### src/rtl/crc_pkg.sv
// Shared types and helpers for the streaming CRC engine: state enum,
// bit-reverse helper and well-known polynomial/init constants.
package crc_pkg;

    typedef enum logic {ACCUM, HOLD} crc_state_e;

    localparam logic [31:0] CRC8_POLY        = 32'h0000_0007;
    localparam logic [31:0] CRC8_INIT        = 32'h0000_0000;
    localparam logic [31:0] CRC16_CCITT_POLY = 32'h0000_1021;
    localparam logic [31:0] CRC16_CCITT_INIT = 32'h0000_FFFF;
    localparam logic [31:0] CRC32_POLY       = 32'h04C1_1DB7;
    localparam logic [31:0] CRC32_INIT       = 32'hFFFF_FFFF;
    localparam logic [31:0] CRC32_XOR_OUT    = 32'hFFFF_FFFF;

    // Reverses the low `width` bits of v; bits at and above `width` come back zero.
    function automatic logic [31:0] bit_rev(input logic [31:0] v, input int width);
        logic [31:0] r;
        int          j;
        r = '0;
        for (int i = 0; i < 32; i++) begin
            j = width - 1 - i;
            if (j >= 0) r[i] = v[j[4:0]];
        end
        return r;
    endfunction

endpackage

### src/rtl/crc_step.sv
// Combinational CRC advance: folds one DATA_WIDTH word (MSB byte first,
// each byte MSB bit first) into the current register.
module crc_step
    import crc_pkg::*;
#(
    parameter int          CRC_WIDTH  = 8,
    parameter logic [31:0] POLYNOMIAL = 32'h07,
    parameter int          DATA_WIDTH = 8,
    parameter bit          REFLECT_IN = 1'b0
) (
    input  logic [CRC_WIDTH-1:0]  crc_cur,
    input  logic [DATA_WIDTH-1:0] data,
    output logic [CRC_WIDTH-1:0]  crc_nxt
);

    localparam int                   NBYTES = DATA_WIDTH / 8;
    localparam logic [CRC_WIDTH-1:0] POLY   = POLYNOMIAL[CRC_WIDTH-1:0];

    logic [CRC_WIDTH-1:0] crc_v;
    logic [7:0]           byte_v;
    logic                 fb;

    always_comb begin
        crc_v  = crc_cur;
        byte_v = '0;
        fb     = 1'b0;
        for (int b = 0; b < NBYTES; b++) begin
            byte_v = data[DATA_WIDTH-1-8*b -: 8];
            if (REFLECT_IN) byte_v = 8'(bit_rev(32'(byte_v), 8));
            // Shifting by 1 keeps CRC_WIDTH=1 legal (no [W-2:0] slice).
            for (int i = 7; i >= 0; i--) begin
                fb    = crc_v[CRC_WIDTH-1] ^ byte_v[i];
                crc_v = (crc_v << 1) ^ (fb ? POLY : '0);
            end
        end
        crc_nxt = crc_v;
    end

endmodule

### src/rtl/crc_stream.sv
// Parametrised streaming CRC engine with valid/ready input and result handshakes.
// Optional residue check (match_o) is built when CRC_STREAM_CHECK_EN is defined.
module crc_stream
    import crc_pkg::*;
#(
    parameter int          CRC_WIDTH     = 8,
    parameter logic [31:0] POLYNOMIAL    = 32'h07,
    parameter logic [31:0] INIT          = 32'h0,
    parameter logic [31:0] XOR_OUT       = 32'h0,
    parameter int          DATA_WIDTH    = 8,
    parameter bit          REFLECT_IN    = 1'b0,
    parameter bit          REFLECT_OUT   = 1'b0
`ifdef CRC_STREAM_CHECK_EN
  , parameter logic [31:0] CHECK_RESIDUE = 32'h0
`endif
) (
    input  logic                  clk_i,
    input  logic                  rst_i,
    input  logic [DATA_WIDTH-1:0] data_i,
    input  logic                  data_valid_i,
    input  logic                  data_last_i,
    output logic                  data_ready_o,
    output logic [CRC_WIDTH-1:0]  crc_o,
    output logic [CRC_WIDTH-1:0]  result_o,
    output logic                  result_valid_o,
`ifdef CRC_STREAM_CHECK_EN
    output logic                  match_o,
`endif
    input  logic                  result_ready_i
);

    localparam logic [CRC_WIDTH-1:0] INIT_W = INIT[CRC_WIDTH-1:0];
    localparam logic [CRC_WIDTH-1:0] XOR_W  = XOR_OUT[CRC_WIDTH-1:0];

    crc_state_e           state_q, state_d;
    logic [CRC_WIDTH-1:0] crc_q, crc_nxt, result_q, final_crc;
    logic                 accept, last_acc;

    assign result_valid_o = (state_q == HOLD);
    assign data_ready_o   = !result_valid_o || result_ready_i;
    assign accept         = data_valid_i && data_ready_o;
    assign last_acc       = accept && data_last_i;

    crc_step #(
        .CRC_WIDTH  (CRC_WIDTH),
        .POLYNOMIAL (POLYNOMIAL),
        .DATA_WIDTH (DATA_WIDTH),
        .REFLECT_IN (REFLECT_IN)
    ) u_step (
        .crc_cur (crc_q),
        .data    (data_i),
        .crc_nxt (crc_nxt)
    );

    assign final_crc = (REFLECT_OUT ? CRC_WIDTH'(bit_rev(32'(crc_nxt), CRC_WIDTH))
                                    : crc_nxt) ^ XOR_W;

    always_ff @(posedge clk_i) begin
        if (rst_i) state_q <= ACCUM;
        else       state_q <= state_d;
    end

    always_comb begin
        state_d = state_q;
        case (state_q)
            ACCUM:   if (last_acc) state_d = HOLD;
            HOLD:    if (last_acc)            state_d = HOLD;
                     else if (result_ready_i) state_d = ACCUM;
            default: state_d = ACCUM;
        endcase
    end

    // A last word restarts the register at INIT so the next word opens a new frame.
    always_ff @(posedge clk_i) begin
        if (rst_i) begin
            crc_q    <= INIT_W;
            result_q <= '0;
        end else begin
            if (accept)   crc_q    <= data_last_i ? INIT_W : crc_nxt;
            if (last_acc) result_q <= final_crc;
        end
    end

    assign crc_o    = crc_q;
    assign result_o = result_q;

`ifdef CRC_STREAM_CHECK_EN
    localparam logic [CRC_WIDTH-1:0] RESIDUE_W = CHECK_RESIDUE[CRC_WIDTH-1:0];
    logic match_q;

    always_ff @(posedge clk_i) begin
        if (rst_i)         match_q <= 1'b0;
        else if (last_acc) match_q <= (crc_nxt == RESIDUE_W);
    end

    assign match_o = match_q;
`endif

endmodule

### config.mk
export PLATFORM = asap7
export DESIGN_NAME = crc_stream
export DESIGN_NICKNAME = d
export VERILOG_FILES = /design/src/rtl/crc_pkg.sv /design/src/rtl/crc_step.sv /design/src/rtl/crc_stream.sv
export SDC_FILE = /design/constraint.sdc
export NUM_CORES = 1
export LEC_CHECK = 0
export ABC_AREA = 1
export BUFFER_PORTS_ARGS = -buffer_cell BUFx2_ASAP7_75t_R
export CAP_MARGIN = 20
export CORE_MARGIN = 1
export CORE_UTILIZATION = 48
export CORNER = TC
export DETAILED_ROUTE_END_ITERATION = 16
export PLACE_DENSITY = 0.82
export SETUP_SLACK_MARGIN = 50.0
export SYNTH_ARGS = -nofsm -noshare
export SYNTH_HDL_FRONTEND = slang
export SYNTH_SLANG_ARGS = --single-unit
### constraint.sdc
# times in ps, capacitances in fF
create_clock -name clk_i -period 237 [get_ports clk_i]
set_input_delay 11.85 -clock clk_i [delete_from_list [all_inputs] [get_ports clk_i]]
set_output_delay 11.85 -clock clk_i [all_outputs]
set_load 1 [all_outputs]
==> reports/metrics.cfg, run 1 <==
[run]
maxCapViolCount = 0

[route]
drc = 0
postRouteAntennaNets = 0
dr.pass1.iters = 2
post_drt_via_cell_ratio = 5.30
vias = 1229
first_iter_violations = 19
wl_per_cell_um = 1.38
routed_wl_um = 320

[sta]
fin_crit_ps = 246
timing.fmax_mhz = 4070
maxSlewHeadroom_pct = 84.7
finClkSkew_ps = 3.86
drv_slew = 0
finalCritPeriodShare_pct = 104
worst_pin_slew_ps = 48.9
fin_setup_tns_ps = -19.7
worst_slack_ps = -8.78
finalHoldViolCount = 0
rsz0062_at_grt = true
setup_viol = 3

[outcome]
status = complete, but fails checks
violations = negative setup slack

[floorplanning]
start_util_pct = 49.9
fp-row-count = 21
die_w_um = 7.84
chipHeight_um = 7.84
coreArea_sq_um = 32.8
ios = 31
dieArea_sq_um = 61.4

[grt]
grt_pass1_wl_um = 522
grt_pass1_vias = 1306
grt_usage_pct = 6.76
grt_overflow = 0
grt_max_degree = 11

[yosys]
synthArstFlopShare_pct = 0
syn-num-nets = 147
synthTopCellsByArea = DFFHQNx1 (30%), AOI21x1 (14%), XOR2x2 (14%), AO21x1 (8.0%), INVx1 (6.4%)
ys_warn_count = 1
syn-mean-instance-area_sq_um = 0.122
syn_inst = 134
ys_seq_elements = 17
synth.lib_cells_used.distinct = 16
ys_top_cells_by_count = INVx1 (24), AOI21x1 (20), DFFHQNx1 (17), AO21x1 (15), XOR2x2 (14)
synth_most_common_cell = INVx1
syn_area_sq_um = 16.4
synthFlopType = DFFHQNx1
ys_seq_area_share_pct = 30.3
synth_top_area_share_pct = 30.3
synth_area_leader_cell = DFFHQNx1

[finish]
multi_input_area_sq_um = 10.3
area_growth_pct = 38.1
drive_gt1_share_pct = 47.9
post-route-util_pct = 68.9
finalNetCount = 204
seq_area_sq_um = 4.96
nFillCells = 171
diodes = 0
final_cell_count_no_fill = 232

[cts]
cts_buffer_depth = 2
cts_buffers = 3
clock_latency_ps = 46
cts_root_buf = BUFx2
path_clk_slew_ps = 32
cts_tree = done
htreeDepth = 1
cts.sinks = 17

[pwr]
p_leak_uw = 0.0199
power.density_nw_per_um2 = 14400
p_switching_uw = 108
seqPwrFrac_pct = 31.3
combPwrFrac_pct = 50.5
clock_power_share_pct = 18.2
swShare_pct = 33.1
p_int_uw = 217
ir_drop_uv = 9080

[hold_path]
hold_path_class = input port to register

[placement]
pre_cts_slack_ps = -7.45
hpwl_um = 247
placed_cells = 216
gp_congestion = 0.474
numPortBuffers = 30

[setup_path]
crit_arrival_ps = 278
cp.required_ps = 269
path_class = register to register
path_max_fanout = 6
reg2reg_slack_ps = -9
crit_path_end_kind = register
worstSetupStartpointType = register

-- through the flow --
stage | total power [uW] | hold WS (ps) | cell area, sq um
3_3_place_gp | 249 | 51.2 | 20.8
5_1_grt | 334 | 5.90 | 22.6
3_5_place_dp | 250 | 51.6 | 20.8
2_1_floorplan | 213 | 21.1 | 16.5
6_report | 325 | 4.81 | 22.6
4_1_cts | 317 | 5.19 | 22.3
-- layout make-up --
| type | instances | share of cell area (%) |
|---|---|---|
| multi-input combinational | 89 | 45.4 |
| sequential | 17 | 21.9 |
| timing repair buffer | 56 | 20.3 |
| tap | 42 | 5.42 |
| inverter | 24 | 4.97 |
| clock buffer | 4 | 1.87 |
-- layer usage --
layer / routed length (um) / track usage [%] / vias to the layer above / part of all wire [%]
M1: - / - / 532 / -
M4: 23 / 1.88 / 19 / 7.2
M5: 15 / 2.88 / 0 / 4.7
M7: 0 / 0 / - / 0
M2: 105 / 12.0 / 633 / 33
M6: 0 / 0 / 0 / 0
M3: 175 / 15.9 / 45 / 55
-- sequential cells by signal, summed over array words and instances (netlist names) --
| name | cells |
|---|---|
| result_valid_o | 1 |
| crc_o | 8 |
| result_o | 8 |
-- final timing paths --
| kind | startpoint | end | depth (start not counted) |
|---|---|---|---|
| setup / recovery | crc_o[7] | crc_o[3] | 5 |
| hold / removal | data_valid_i | crc_o[5] | 3 |
| setup reg to reg | crc_o[7] | crc_o[3] | 5 |
| hold reg to reg | result_o[3] | result_o[3] | 2 |
-- layout by cell type, fill, tap and decap left out, types with 5 or more instances in the layout --
cell type	netlist	layout
INVx1	24	22
NAND2x1	8	7
OR3x1	5	5
BUFx3	2	20
AO21x1	15	15
XOR2x2	14	14
BUFx2	2	36
DFFHQNx1	17	17
XNOR2x2	6	6
NOR2x1	10	9
AOI21x1	20	20
-- power by group through the flow --
stage	sequential, uW	combinational [uW]	clock (uW)
2_1_floorplan	106	107	0
3_3_place_gp	106	143	0
3_5_place_dp	106	145	0
4_1_cts	102	156	59.5
5_1_grt	102	170	61.3
6_report	102	164	59.1
-- cells by family after synthesis --
group	after synthesis	share of synthesized area, %
XOR/XNOR	21	20.7
flip-flops	17	30.3
AND/OR/NAND/NOR	27	14.4
AO/OA/AOI/OAI	41	26.2
buffers and inverters	28	8.38
-- critical path, cell delays in order (launching register included) --
cell and delay (ps):
DFFHQNx1 68, XOR2x2 46, XOR2x2 45, XOR2x2 31
OR3x1 30, AOI21x1 13
-- repair_timing --
action,4_1_cts,5_1_grt
hold endpoints to repair,8,0
pin swaps,16,14
setup buffers,5,3
setup endpoints to repair,18,18
resized for setup,10,0
cloned,0,0
hold buffers,4,0
No activity file was read; power rests on OpenSTA's default activity.
==> run 2: changes to the inputs <==
--- a/config.mk
+++ b/config.mk
@@ -5,13 +5,13 @@
 export SDC_FILE = /design/constraint.sdc
 export NUM_CORES = 1
 export LEC_CHECK = 0
-export ABC_AREA = 1
-export BUFFER_PORTS_ARGS = -buffer_cell BUFx2_ASAP7_75t_R
 export CAP_MARGIN = 20
 export CORE_MARGIN = 1
-export CORE_UTILIZATION = 48
+export CORE_UTILIZATION = 55
 export CORNER = TC
 export DETAILED_ROUTE_END_ITERATION = 16
+export DONT_BUFFER_PORTS = 1
+export HOLD_SLACK_MARGIN = 10.0
 export PLACE_DENSITY = 0.82
 export SETUP_SLACK_MARGIN = 50.0
 export SYNTH_ARGS = -nofsm -noshare
==> reports/metrics.cfg, run 2 <==
[outcome]
status = complete, but fails checks
violations = negative setup slack

[finish]
nFillCells = 109  ; -36%
area_growth_pct = 21.2
diodes = 0  ; unchanged
drive_gt1_share_pct = 50.0  ; +2.1 points
post-route-util_pct = 70.7  ; +1.8 points
final_common_cell = INVx1
mostFrequentLayoutCells = INVx1 (19), BUFx2 (17), DFFHQNx1 (17), XNOR2x2 (11), BUFx3 (9)
finalNetCount = 142  ; -30%

[run]
maxCapViolCount = 0  ; unchanged

[route]
vias = 944  ; -23%
wl_per_cell_um = 1.64  ; +19%
dr.pass1.iters = 2  ; unchanged
first_iter_violations = 18  ; -1
drc = 0  ; unchanged
post_drt_via_cell_ratio = 5.76  ; +8.7%
routed_wl_um = 269  ; -16%
postRouteAntennaNets = 0  ; unchanged

[yosys]
synthArstFlopShare_pct = 0  ; unchanged
synth_area_leader_cell = DFFHQNx1
syn_inst = 104  ; -22%
ys_top_cells_by_count = INVx1 (19), DFFHQNx1 (17), XNOR2x2 (11), XNOR2x1 (7)
synth_most_common_cell = INVx1
ys_seq_area_share_pct = 34.4  ; +4.1 points
ys_seq_elements = 17  ; unchanged
synth.lib_cells_used.distinct = 25  ; +9
synth_top_area_share_pct = 34.4  ; +4.1 points
synthFlopType = DFFHQNx1
ys_warn_count = 1  ; unchanged
syn-mean-instance-area_sq_um = 0.139  ; +13%
syn-num-nets = 117  ; -20%
synthTopCellsByArea = DFFHQNx1 (34%), XNOR2x2 (12%), XNOR2x1 (8.5%), INVx1 (5.8%), XOR2x2 (4.5%)
syn_area_sq_um = 14.4  ; -12%

[pwr]
power.density_nw_per_um2 = 17600  ; +22%
p_leak_uw = 0.0145  ; -27%
ir_drop_uv = 7420  ; -18%

[setup_path]
r2r_start = crc_o[7]
cp.required_ps = 271  ; +2 ps
crit_arrival_ps = 272  ; -6 ps
path_class = register to register
worstSetupStartpointType = register
crit_path_end_kind = register
path_max_fanout = 3  ; -3
r2r-end = crc_o[3]
reg2reg_slack_ps = -1  ; +8 ps
rr_worst_depth = 5  ; unchanged

[hold_path]
hold_end = crc_o[2]
worstHoldStart = data_valid_i
hold_path_class = input port to register
hold_path_depth = 3  ; unchanged

[floorplanning]
start_util_pct = 58.4  ; +8.5 points
fp-row-count = 18  ; -14%
die_w_um = 7.12  ; -9.2%
dieArea_sq_um = 50.7  ; -18%
chipHeight_um = 7.12  ; -9.2%
ios = 31  ; unchanged
coreArea_sq_um = 24.7  ; -25%

[sta]
worst_slack_ps = -1.01  ; +7.78 ps
hold_slack_ps = 12.8  ; +7.95 ps
finalHoldViolCount = 0  ; unchanged
timing.fmax_mhz = 4200  ; +3.3%
rsz0062_at_grt = true
worst_pin_slew_ps = 108  ; +59.2 ps
setup_viol = 2  ; -1
finClkSkew_ps = 3.51  ; -0.350 ps
fin_crit_ps = 238  ; -7.78 ps
drv_slew = 0  ; unchanged
maxSlewHeadroom_pct = 66.2  ; -18 points
finalCritPeriodShare_pct = 100  ; -3.3 points

[grt]
grt_max_degree = 18  ; +7
grt_usage_pct = 6.81  ; +0.046 points
grt_pass1_vias = 958  ; -27%
grt_pass1_wl_um = 432  ; -17%
grt_overflow = 0  ; unchanged

[placement]
gp_congestion = 0.498  ; +5.1%
numPortBuffers = 0  ; -100%
hpwl_um = 193  ; -22%

[cts]
ctsResizeCount = 0  ; -10
cts.sinks = 17  ; unchanged
cts_buffers = 3  ; unchanged
cts_buffer_depth = 2  ; unchanged
htreeDepth = 1  ; unchanged
cts_tree = done
cts_root_buf = BUFx2
path_clk_slew_ps = 31  ; about the same
clock_latency_ps = 45  ; about the same

[run 2: cell count changes in the layout (fill, tap and decap cells not counted), sizes merged, moves of 3 or more]
cell	change
BUF	-33
AOI21	-19
AO21	-15
XNOR2	+12
XOR2	-10
NOR2	-9
AND2	+5
INV	-5
OA211	+5
OR3	-5
AO22	+3
OAI22	+3
OR2	+3
[run 2: metrics by stage]
step	power [uW]	cells	cell area (sq um)	worst slack [ps]	setup TNS [ps]
floorplan	226	104	14.4	-2.64	-4.04
global placement	239	142	15.7	2.02	0
detailed placement	241	142	15.7	-2.40	-3.99
CTS	305	163	17.4	1.39	0
global route	316	164	17.5	-6.74	-21.2
finish	306	164	17.5	-1.01	-1.55
[run 2: worst max-delay path by stage]
stage	slack (ps)	from	end	cells past startpoint
after floorplan	-3	crc_o[7]	crc_o[3]	5
after global placement	2	crc_o[7]	crc_o[3]	5
after detailed placement	-2	crc_o[7]	crc_o[3]	5
after CTS	1	crc_o[7]	crc_o[2]	5
after global routing	-7	crc_o[7]	crc_o[3]	5
final	-1	crc_o[7]	crc_o[3]	5
[run 2: timing repair]
| action | 4_1_cts | 5_1_grt |
|---|---|---|
| gates cloned | 0 | 0 |
| setup endpoints to repair | 16 | 16 |
| hold endpoints to repair | 12 | 0 |
| setup buffers | 3 | 1 |
| hold buffers | 14 | 0 |
| pin swaps | 14 | 2 |
[run 2: kinds of logic (layout without fill, tap and decap cells)]
kind of cell	after synthesis	count (layout)	share of synthesized area, %
AND/OR/NAND/NOR	23	23	15.0
AO/OA/AOI/OAI	19	19	16.8
XOR/XNOR	23	23	26.4
flip-flops	17	17	34.4
buffers and inverters	22	46	7.39
[run 2: power by group]
group | switching (uW) | internal (uW)
Clock | 27.4 | 30.7
Sequential | 5.63 | 101
Combinational | 63.2 | 78.4
Total | 96.2 | 210
[run 2: critical path: stages, from the launching register on]
cell,delay (ps)
DFFHQNx1,64
XNOR2x1,33
XNOR2x1,35
XNOR2x1,31
AND4x1,35
OA31x2,28
[run 2: per-layer routing]
metal	routed length (um)	track usage [%]	up-vias
M4	40	4.01	21
M7	0	0	-
M2	88	13.0	484
M5	15	2.47	0
M3	125	13.8	73
M6	0	0	0
M1	-	-	366
[run 2: layout make-up]
class	count	area [sq um]	area share (%)
multi-input cells	65	8.38	48.0
well taps	36	1.05	6.02
flip-flops and latches	17	4.96	28.4
clock buffers	4	0.423	2.42
inverters	19	0.831	4.76
repair buffers	23	1.81	10.4
==> run 3: changes to the inputs <==
--- a/config.mk
+++ b/config.mk
@@ -5,6 +5,7 @@
 export SDC_FILE = /design/constraint.sdc
 export NUM_CORES = 1
 export LEC_CHECK = 0
+export ABC_AREA = 1
 export CAP_MARGIN = 20
 export CORE_MARGIN = 1
 export CORE_UTILIZATION = 55
==> reports/metrics.cfg, run 3 (synthesis gave the netlist of run 1 again) <==
[floorplanning]
dieArea_sq_um = 55.5  ; +9.7%
fp-row-count = 19  ; +1
ios = 31  ; unchanged
die_w_um = 7.45  ; +4.7%
chipHeight_um = 7.45  ; +4.7%
coreArea_sq_um = 27.7  ; +12%
start_util_pct = 59.1  ; +0.66 points

[setup_path]
slowest_delay_ps = 65  ; about the same
critPathTopFamily = XOR/XNOR gates
crit_arrival_ps = 273  ; about the same
path_class = register to register
worstSetupStartpointType = register
path_max_fanout = 5  ; +2
crit_path_frequent_cell = XOR2x2
path_buf_inv = 0  ; unchanged
slowest_stage = DFFHQNx1
crit_chain = XOR2x2, XOR2x2, XOR2x2, OR3x1, AOI21x1
crit_path_end_kind = register
cp.required_ps = 272  ; about the same

[cts]
cts_root_buf = BUFx2
cts_buffers = 3  ; unchanged
htreeDepth = 1  ; unchanged
path_clk_slew_ps = 30  ; about the same
cts.sinks = 17  ; unchanged
cts_tree = done
clock_latency_ps = 44  ; about the same
cts_buffer_depth = 2  ; unchanged

[finish]
nFillCells = 135  ; +24%
mostFrequentLayoutCells = BUFx3 (24), INVx1 (22), AOI21x1 (20), DFFHQNx1 (17), AO21x1 (15)
multi_input_area_sq_um = 10.2  ; +22%
drive_gt1_share_pct = 40.1  ; -9.9 points
post-route-util_pct = 74.1  ; +3.3 points
seq_area_sq_um = 4.96  ; unchanged
diodes = 0  ; unchanged
final_common_cell = BUFx3
finalNetCount = 181  ; +27%
area_growth_pct = 25.4

[sta]
drv_slew = 0  ; unchanged
finalHoldViolCount = 14  ; +14
hold_slack_ps = -43.1  ; -55.8 ps
worst_pin_slew_ps = 36.0  ; -72.1 ps
finClkSkew_ps = 3.84  ; +0.329 ps
rsz0062_at_grt = true
worst_slack_ps = -0.819  ; +0.187 ps
setup_viol = 1  ; -1
fin_crit_ps = 238  ; -0.187 ps
finalCritPeriodShare_pct = 100  ; about the same
timing.fmax_mhz = 4200  ; about the same
fin_setup_tns_ps = -0.819  ; +0.731 ps
maxSlewHeadroom_pct = 88.7  ; +23 points

[route]
routed_wl_um = 296  ; +10%
first_iter_violations = 10  ; -8
vias = 1170  ; +24%
dr.pass1.iters = 2  ; unchanged
wl_per_cell_um = 1.44  ; -12%
post_drt_via_cell_ratio = 5.71  ; -0.85%
drc = 0  ; unchanged
postRouteAntennaNets = 0  ; unchanged

[hold_path]
hold_path_class = input port to register

[pwr]
p_leak_uw = 0.0173  ; +19%
power.density_nw_per_um2 = 14400  ; -18%
power_uw = 296  ; -3.5%
ir_drop_uv = 8030  ; +8.3%

[placement]
hpwl_um = 232  ; +20%
numPortBuffers = 0  ; unchanged
pre_cts_slack_ps = -2.20  ; +0.202 ps
gp_congestion = 0.495  ; -0.54%

[outcome]
status = complete, but fails checks
violations = negative hold slack, negative setup slack

[grt]
grt_pass1_wl_um = 480  ; +11%
grt_pass1_vias = 1177  ; +23%
grt_overflow = 0  ; unchanged
use_m2_pct = 12.2  ; -0.75 points
busiest_layer = M3
grtUsagem4_pct = 3.48  ; -0.53 points
grt_usage_pct = 6.58  ; -0.22 points
grt.m3_usage_pct = 14.3  ; +0.49 points
grt_max_degree = 16  ; -2

[run]
maxCapViolCount = 0  ; unchanged

run 3: layout make-up:
class	count	area share [%]
Tap cell	38	5.40
Inverter	24	5.47
Clock buffer	4	1.42
Sequential cell	17	24.2
Timing Repair Buffer	33	13.8
Multi-Input combinational cell	89	49.8
run 3: per-layer routing:
metal / part of all wire, % / vias to the layer above / wire, um
M2: 35 / 611 / 103
M4: 10 / 19 / 30
M6: 0 / 0 / 0
M7: 0 / - / 0
M3: 49 / 54 / 145
M1: - / 486 / -
M5: 5.4 / 0 / 16
run 3: metrics by stage:
step	hold slack, ps	area [sq um]	std cells
finish	-43.1	20.5	205
global route	-45.0	20.5	205
CTS	-44.2	20.0	200
detailed placement	8.91	18.6	183
global placement	8.89	18.6	183
floorplan	21.1	16.5	134
run 3: where the power goes:
group          total (uW)  switching, uW  internal, uW
Combinational         151           68.1          82.9
Sequential            101           5.02          96.5
Clock                43.3           26.0          17.2
Total                 296           99.2           197
run 3: worst paths after layout:
path	endpoint	cells past startpoint	slack, ps	start
setup / recovery	crc_o[3]	5	-0.8	crc_o[7]
hold / removal	crc_o[4]	1	-43	rst_i
setup reg to reg	crc_o[3]	5	-0.8	crc_o[7]
hold reg to reg	result_o[3]	2	66	result_o[3]
run 3: timing repair:
action / in CTS / in global routing
resized for setup: 3 / 2
endpoints found under the setup margin: 18 / 18
pin swaps: 11 / 6
setup buffers: 7 / 3
hold buffers: 6 / 2
endpoints found under the hold margin: 17 / 15
